File: src/rtl/ro_freq_counter_if.sv
`default_nettype none
// ============================================================================
// Module   : ro_freq_counter_if
// Brief    : Request/result bundle between a requester and ro_freq_counter.
// Revision : 1.0 - initial release
// ============================================================================
interface ro_freq_counter_if #(
  parameter int CNT_W = 16
);
  logic             start;
  logic             busy;
  logic             done;
  logic [CNT_W-1:0] count_out;
  logic             overflow;

  modport master (
    output start,
    input  busy,
    input  done,
    input  count_out,
    input  overflow
  );

  modport slave (
    input  start,
    output busy,
    output done,
    output count_out,
    output overflow
  );
endinterface
`default_nettype wire

File: src/rtl/ro_freq_counter.sv
`default_nettype none
// ============================================================================
// Module   : ro_freq_counter
// Brief    : Gates a ring oscillator and counts its rising edges over a window.
// Revision : 1.0 - initial release
// ============================================================================
module ro_freq_counter #(
  parameter int WINDOW = 1024,
  parameter int SETTLE = 4,
  parameter int CNT_W  = 16
) (
  input  logic clk,
  input  logic rst,
  input  logic ro_in,
  output logic ro_en,
  ro_freq_counter_if.slave bus
);

  localparam int c_MAX_WS  = (WINDOW > SETTLE) ? WINDOW : SETTLE;
  localparam int c_TIMER_W = (c_MAX_WS > 1) ? $clog2(c_MAX_WS) : 1;
  localparam logic [c_TIMER_W-1:0] c_SETTLE_LD = c_TIMER_W'(SETTLE - 1);
  localparam logic [c_TIMER_W-1:0] c_WINDOW_LD = c_TIMER_W'(WINDOW - 1);
  localparam logic [CNT_W-1:0]     c_CNT_MAX   = '1;

  typedef enum logic [1:0] {
    S_IDLE   = 2'd0,
    S_SETTLE = 2'd1,
    S_COUNT  = 2'd2,
    S_DONE   = 2'd3
  } state_t;

  state_t                 r_state;
  state_t                 w_state_nxt;
  logic                   r_s1, r_s2, r_s3;
  logic [c_TIMER_W-1:0]   r_timer, w_timer_nxt;
  logic [CNT_W-1:0]       r_cnt, w_cnt_nxt, w_cnt_inc;
  logic                   r_ovf, w_ovf_nxt, w_ovf_inc;
  logic                   r_ro_en, w_ro_en_nxt;
  logic                   r_busy, w_busy_nxt;
  logic                   r_done, w_done_nxt;
  logic [CNT_W-1:0]       r_count_out, w_count_out_nxt;
  logic                   r_overflow, w_overflow_nxt;
  logic                   w_rise;

  // Two-flop synchronizer plus a history flop for edge detection.
  always_ff @(posedge clk or negedge rst) begin
    if (!rst) begin
      r_s1 <= 1'b0;
      r_s2 <= 1'b0;
      r_s3 <= 1'b0;
    end else begin
      r_s1 <= ro_in;
      r_s2 <= r_s1;
      r_s3 <= r_s2;
    end
  end

  assign w_rise = r_s2 & ~r_s3;

  // Saturating increment; a rise at full scale flags overflow instead.
  always_comb begin
    w_cnt_inc = r_cnt;
    w_ovf_inc = r_ovf;
    if (w_rise) begin
      if (r_cnt == c_CNT_MAX) begin
        w_ovf_inc = 1'b1;
      end else begin
        w_cnt_inc = r_cnt + 1'b1;
      end
    end
  end

  always_comb begin
    w_state_nxt     = r_state;
    w_timer_nxt     = r_timer;
    w_cnt_nxt       = r_cnt;
    w_ovf_nxt       = r_ovf;
    w_done_nxt      = 1'b0;
    w_count_out_nxt = r_count_out;
    w_overflow_nxt  = r_overflow;

    case (r_state)
      S_IDLE: begin
        if (bus.start) begin
          w_state_nxt = S_SETTLE;
          w_timer_nxt = c_SETTLE_LD;
        end
      end
      S_SETTLE: begin
        if (r_timer == '0) begin
          w_state_nxt = S_COUNT;
          w_timer_nxt = c_WINDOW_LD;
          w_cnt_nxt   = '0;
          w_ovf_nxt   = 1'b0;
        end else begin
          w_timer_nxt = r_timer - 1'b1;
        end
      end
      S_COUNT: begin
        w_cnt_nxt = w_cnt_inc;
        w_ovf_nxt = w_ovf_inc;
        if (r_timer == '0) begin
          // Result includes the final cycle's edge, so publish the incremented value.
          w_state_nxt     = S_DONE;
          w_done_nxt      = 1'b1;
          w_count_out_nxt = w_cnt_inc;
          w_overflow_nxt  = w_ovf_inc;
        end else begin
          w_timer_nxt = r_timer - 1'b1;
        end
      end
      S_DONE: begin
        w_state_nxt = S_IDLE;
      end
      default: begin
        w_state_nxt = S_IDLE;
      end
    endcase

    w_ro_en_nxt = (w_state_nxt == S_SETTLE) || (w_state_nxt == S_COUNT);
    w_busy_nxt  = (w_state_nxt != S_IDLE);
  end

  always_ff @(posedge clk or negedge rst) begin
    if (!rst) begin
      r_state     <= S_IDLE;
      r_timer     <= '0;
      r_cnt       <= '0;
      r_ovf       <= 1'b0;
      r_ro_en     <= 1'b0;
      r_busy      <= 1'b0;
      r_done      <= 1'b0;
      r_count_out <= '0;
      r_overflow  <= 1'b0;
    end else begin
      r_state     <= w_state_nxt;
      r_timer     <= w_timer_nxt;
      r_cnt       <= w_cnt_nxt;
      r_ovf       <= w_ovf_nxt;
      r_ro_en     <= w_ro_en_nxt;
      r_busy      <= w_busy_nxt;
      r_done      <= w_done_nxt;
      r_count_out <= w_count_out_nxt;
      r_overflow  <= w_overflow_nxt;
    end
  end

  assign ro_en         = r_ro_en;
  assign bus.busy      = r_busy;
  assign bus.done      = r_done;
  assign bus.count_out = r_count_out;
  assign bus.overflow  = r_overflow;

endmodule
`default_nettype wire

File: src/flat_wrapper.sv
// flat-port wrapper written by rule: the top's interface ports become plain ports
module ro_freq_counter_flat 
#(
  parameter int WINDOW = 1024,
  parameter int SETTLE = 4,
  parameter int CNT_W  = 16
)
  (clk, rst, ro_in, ro_en, bus_start, bus_busy, bus_done, bus_count_out, bus_overflow);
  ro_freq_counter_if #(.CNT_W(CNT_W)) bus_i ();
  input  logic clk;
  input  logic rst;
  input  logic ro_in;
  output logic ro_en;
  input wire logic [$bits(bus_i.start)-1:0] bus_start;
  output wire logic [$bits(bus_i.busy)-1:0] bus_busy;
  output wire logic [$bits(bus_i.done)-1:0] bus_done;
  output wire logic [$bits(bus_i.count_out)-1:0] bus_count_out;
  output wire logic [$bits(bus_i.overflow)-1:0] bus_overflow;
  assign bus_i.start = bus_start;
  assign bus_busy = bus_i.busy;
  assign bus_done = bus_i.done;
  assign bus_count_out = bus_i.count_out;
  assign bus_overflow = bus_i.overflow;
  ro_freq_counter #(.WINDOW(WINDOW), .SETTLE(SETTLE), .CNT_W(CNT_W)) u_core (.clk(clk), .rst(rst), .ro_in(ro_in), .ro_en(ro_en), .bus(bus_i));
endmodule
File: config.mk
export PLATFORM = ihp-sg13g2
export DESIGN_NAME = ro_freq_counter_flat
export DESIGN_NICKNAME = d
export VERILOG_FILES = /design/src/rtl/ro_freq_counter_if.sv /design/src/rtl/ro_freq_counter.sv /design/src/flat_wrapper.sv
export SDC_FILE = /design/constraint.sdc
export NUM_CORES = 1
export LEC_CHECK = 0
export BUFFER_PORTS_ARGS = -buffer_cell sg13g2_buf_2
export CORE_MARGIN = 18
export CORE_UTILIZATION = 40
export DETAILED_ROUTE_END_ITERATION = 6
export HOLD_SLACK_MARGIN = 0.06
export REMOVE_ABC_BUFFERS = 1
export SLEW_MARGIN = 20
export SYNTH_ARGS = -nofsm -noshare
export SYNTH_HDL_FRONTEND = slang
export SYNTH_SLANG_ARGS = --single-unit
File: constraint.sdc
create_clock -name clk -period 2.33 [get_ports clk]
set_clock_uncertainty 0.1 [all_clocks]
set_input_delay 0.466 -clock clk [delete_from_list [all_inputs] [get_ports clk]]
set_output_delay 0.466 -clock clk [all_outputs]
set_load 0.02 [all_outputs]
======== Yosys cells after proc, flatten, opt, wreduce, memory -nomap -nowiden ========
Index checks and enable logic that the tools add are counted.
Widths: inputs -> output; s select.
storage, ports and cells
  register bits ........................... 52
  output and inout port bits .............. 20
  logic and storage cells ................. 52
  input port bits ......................... 4
cells by class
  muxes and demuxes ....................... 18
  equal/unequal tests ..................... 9
  add/subtract/negate cells ............... 2
  bitwise logic cells ..................... 2
  reduce and logical (&&, ||, !) cells .... 9
operators with widths
  operator               number
  $mux 16                3
  $pmux 16 s2            1
  $mux 10                3
  $pmux 10 s3            1
  $add 16x1->16 const B  1
  $eq 16x16->1 const B   1
  $logic_not 10->1       1
  $sub 10x1->10 const B  1
  $pmux 2 s4             1
  $eq 2x2->1 const B     3
  $mux 2                 3
  $mux 1                 5
  $eq 2x1->1 const B     2
  $ne 2x2->1 const B     2
  $reduce_and 2->1       2
  $reduce_bool 2->1      2
  $reduce_and 3->1       1
  $reduce_bool 3->1      1
  $logic_not 2->1        1
  $ne 2x1->1 const B     1
  $pmux 1 s2             1
  $and 1x1->1            1
  $logic_or 1x1->1       1
  $not 1->1              1

======== Depth between registers and ports, before layout ========
  depth after elaboration ................. 5
  gate-level depth with buffers ........... 8
  mapped depth without buffers ............ 6

======== Worst setup path before layout ========
OpenSTA, ideal clock, no wires.
  kind .................................... flip-flop to flip-flop
  start point ............................. register u_core.r_cnt[4]
  end point ............................... register u_core.r_count_out[13], in the netlist u_core.bus.count_out[13]
  path buffers ............................ 1
  required time ........................... 2.101 ns
  data arrival time ....................... 1.151 ns
  clock period less this slack ............ 1.380 ns
  library setup time ...................... 0.129 ns
  stages on the path, launching flop included .. 7
  setup slack ............................. 0.950 ns
  cell sequence ........................... dfrbpq_1 nand4_1 or3_2 buf_2 nor3_1 nor2_2 a22oi_1
on the way
  word-level cells in the longest chain between the ends .. 3
  elaborated cells between the ends (all ways) .. 4
  those cells by class .................... 1 x add/sub; 1 x eq/ne; 2 x mux
ends and longest elaborated chain
  what                                           line                                          RTL
  start: declaration                             ro_freq_counter.sv:36                         logic [CNT_W-1:0] r_cnt, w_cnt_nxt, w_cnt_inc;
  start signal: assignment                       ro_freq_counter.sv:138                        r_cnt <= w_cnt_nxt;
  $add 16x1->16 or $eq 16x16->1 (tied branches)  ro_freq_counter.sv:68, ro_freq_counter.sv:65
  $mux 16 *                                      ro_freq_counter.sv:65                         if (r_cnt == c_CNT_MAX) begin
  $mux 16 *                                      ro_freq_counter.sv:64                         if (w_rise) begin
  end signal: assignment                         ro_freq_counter.sv:143                        r_count_out <= w_count_out_nxt;
  end: declaration                               ro_freq_counter.sv:41                         logic [CNT_W-1:0] r_count_out, w_count_out_nxt;
Mark *: on every way between the ends. The rest lies on a longest branch, timed or not.
A chain may end at the register's enable or synchronous reset.

======== Worst setup path in the final report ========
  start point ............................. register u_core.r_cnt[4]
  end point ............................... register u_core.r_cnt[8]
on the way
  word-level cells in the longest chain between the ends .. 4
  elaborated cells between the ends (all ways) .. 5
  those cells by class .................... 1 x add/sub; 1 x eq/ne; 3 x mux
ends and longest elaborated chain
  what                                           line                                          RTL
  $add 16x1->16 or $eq 16x16->1 (tied branches)  ro_freq_counter.sv:68, ro_freq_counter.sv:65
  $mux 16 *                                      ro_freq_counter.sv:65
  $mux 16 *                                      ro_freq_counter.sv:64
  $pmux 16 s2 *                                  ro_freq_counter.sv:82                         case (r_state)
Marks and branches as above.

==> results.rst <==
.. list-table::
   :header-rows: 1

   * - Metric
     - Value
   * - Fin Setup TNS
     - 0 ns
   * - Diodes inserted
     - 0
   * - Fin cells
     - 320
   * - Worst Path Max Fanout
     - 7
   * - Global-route wire length before repair
     - 13400 microns
   * - Number of setup buffers added after CTS
     - 0
   * - Overall routing resource usage
     - 5.45%
   * - CP Data Arrival Time
     - 1.67 ns
   * - Resized cells post-CTS
     - 0
   * - Critical Path Start Type
     - flip-flop
   * - Clock slew seen by the registers of the worst setup and hold paths
     - 0.05 ns
   * - Area growth from synthesis to layout
     - 7.73%
   * - Data required time of the critical path
     - 2.33 ns
   * - Routed wire per std cell
     - 25.3 microns
   * - Max-fanout violation count
     - 0
   * - Number of antenna violations at the first check in global routing
     - 0
   * - Setup CP Type
     - flip-flop to flip-flop
   * - Number of cells produced by synthesis
     - 276
   * - Vias in the first global route
     - 2191
   * - Areal power density over the cells
     - 396 mW/mm^2
   * - CTS buffer count
     - 9
   * - Worst r2r path cells
     - 5
   * - Hold buffer count at cts
     - 0
   * - Final Hold Vio Count
     - 0
   * - Sequential element share of the synthesized area
     - 53.2%
   * - Share of layout cells above drive strength 1
     - 13.1%
   * - Horizontal die dimension
     - 145 microns
   * - Pin count of the biggest net entering global routing
     - 9
   * - Cell accounting for the most synthesized area
     - dfrbpq_1
   * - Antenna Violating Nets Remaining
     - 0
   * - Final standard cell utilization of the core
     - 44.7%
   * - GP Congestion
     - 0.454
   * - Final-layout worst hold slack
     - 0.0980 ns
   * - Clock tree from TritonCTS
     - done
   * - Post-layout net count
     - 322
   * - Fmax
     - 598 MHz
   * - Number of stages on the worst hold path
     - 0
   * - Area of the die
     - 0.0211 sq mm
   * - DRC violations left
     - 0
   * - Max-slew violation total from the final report
     - 0
   * - MaxCap Viol Count
     - 0
   * - Leading post-synthesis cells by cell area
     - dfrbpq_1 53%, a21oi_1 4.4%, o21ai_1 4.0%
   * - Number of sinks handled by clock tree synthesis
     - 52
   * - DR vias/cell
     - 6.56
   * - Outcome
     - finished clean
   * - Post-synthesis average cell area
     - 17.3 sq um
   * - Number of well-tap cells placed
     - 0
   * - Number of DRC violations after detailed-routing iteration 0
     - 146
   * - Core outline area
     - 0.0115 sq mm
   * - Initial core utilization
     - 41.5%
   * - Placed wire-length estimate after detailed placement
     - 5970 microns
   * - Number of buffers added on ports
     - 23
   * - Period Utilization, post-route
     - 71.8%
   * - DP Cell Count
     - 307
   * - Setup violations, final
     - 0
   * - Least-Margin Pin Slew
     - 0.358 ns
   * - Vertical die dimension
     - 145 microns
   * - Root Buffer Master
     - buf_4
   * - Netlist Area Pre-Place
     - 0.00479 sq mm
   * - Post-synthesis register bit count
     - 52
   * - Total via count in the routed design
     - 2099
   * - Post-synth top area share
     - 53.2%
   * - Synth warnings
     - 1
   * - Number of cell rows
     - 28
   * - Max rail drop VDD
     - 3.84 mV
   * - Number of I/O pins
     - 24
   * - Synth cell types
     - 36
   * - CP endpoint kind
     - flip-flop
   * - Min-delay worst type
     - flip-flop to flip-flop
   * - Routed wire length
     - 8080 microns
   * - Lkg Pwr
     - 412 nW
   * - Max clock buf depth
     - 2
   * - Count of H-tree levels built during CTS
     - 3
   * - RSZ-0062 raised after global routing
     - no
   * - Latest clock arrival within the worst-skew pair
     - 0.23 ns
   * - Total placed instance area
     - 0.00501 sq mm
   * - Detailed Routing Iterations Pass 1
     - 4
   * - Shortest period the worst path allows
     - 1.67 ns
   * - Worst slew margin relative to its limit
     - 85.7%
   * - Final design area excluding fillers
     - 0.00516 sq mm
   * - Congestion Overflow GR
     - 0
worst max-delay path: stages, from the launching register on:
cell and delay [ns]:
dfrbpq_1 0.26, nand4_1 0.34, nor3_2 0.28, nand3_1 0.26
and3_1 0.17, a221oi_1 0.13
cell usage after synthesis:
master	instances
dfrbpq_1	52
a21oi_1	23
inv_1	21
o21ai_1	21
nand2_1	18
nor2_1	18
nor3_1	12
a22oi_1	11
buf_1	9
mux2_1	8
a221oi_1	7
nand3_1	7
xnor2_1	7
a21o_1	6
nand2b_1	6
nand4_1	6
and2_1	5
nor4_1	5
or2_1	5
nor2b_1	4
and3_1	2
buf_4	2
buf_8	2
nor3_2	2
nor4_2	2
or3_1	2
or4_1	2
or4_2	2
xor2_1	2
and4_1	1
and4_2	1
buf_2	1
nand3b_1	1
nor2_2	1
or2_2	1
or3_2	1
sequential cells by signal, indices dropped and copies added (netlist names):
name and flops:
u_core.r_timer 10, u_core.r_state 2, u_core.bus.count_out 16, u_core.r_s3 1, u_core.bus.overflow 1, u_core.r_cnt 16, u_core.ro_en 1, u_core.bus.done 1
u_core.r_s1 1, u_core.r_s2 1, u_core.r_ovf 1, u_core.bus.busy 1
cell type report:
class | count | area [sq um]
clock buffer | 9 | 131
clock inverter | 4 | 21.8
fill | 723 | 6370
inverter | 21 | 114
multi-input combinational | 189 | 1980
sequential | 52 | 2550
timing repair buffer | 45 | 368
logic make-up (layout without fill, tap and decap cells):
logic type             Yosys count  after routing  share of synthesized area (%)
XOR/XNOR                         9              9                           2.73
buffers and inverters           35             79                           5.53
AO/OA/AOI/OAI                   68             68                           14.5
multiplexers                     8              8                           3.03
AND/OR/NAND/NOR                104            104                           21.0
flip-flops                      52             52                           53.2
routing by layer:
metal   up-vias  routed length, microns  GRT usage, %
Metal2      973                    4290          13.4
Metal4        0                     126             0
Metal1     1104                       -             -
Metal3       22                    3660          8.97
Metal5        -                       0             0
cell usage in the layout, fill, tap and decap left out, types with 7 or more instances in the layout:
| cell type | n |
|---|---|
| a221oi_1 | 7 |
| a21oi_1 | 23 |
| inv_1 | 25 |
| a22oi_1 | 11 |
| nand3_1 | 7 |
| buf_1 | 22 |
| xnor2_1 | 7 |
| o21ai_1 | 21 |
| buf_2 | 23 |
| dfrbpq_1 | 52 |
| nor2_1 | 18 |
| nor3_1 | 12 |
| mux2_1 | 8 |
| buf_4 | 9 |
| nand2_1 | 18 |
per-stage QoR:
step | worst slack [ns] | total power [mW]
after detailed placement | 0.714 | 1.71
after floorplan | 0.717 | 1.62
final | 0.656 | 2.04
after CTS | 0.691 | 2.05
after global routing | 0.493 | 2.14
after global placement | 0.771 | 1.71
final timing paths:
path	from	end	slack [ns]
max	u_core.r_cnt[4]	u_core.r_cnt[8]	0.66
min	u_core.r_s1	u_core.r_s2	0.1
max reg2reg	u_core.r_cnt[4]	u_core.r_cnt[8]	0.66
min reg2reg	u_core.r_s1	u_core.r_s2	0.1
max in group asynchronous	rst	u_core.bus.count_out[8]	1.20
min in group asynchronous	rst	u_core.r_state[1]	0.36
where the power goes:
group / switching [mW] / internal [mW]
combinational: 0.168 / 0.133
sequential: 0.0584 / 1.34
clock: 0.195 / 0.148
total: 0.422 / 1.62
No activity file was read; power rests on OpenSTA's default activity.
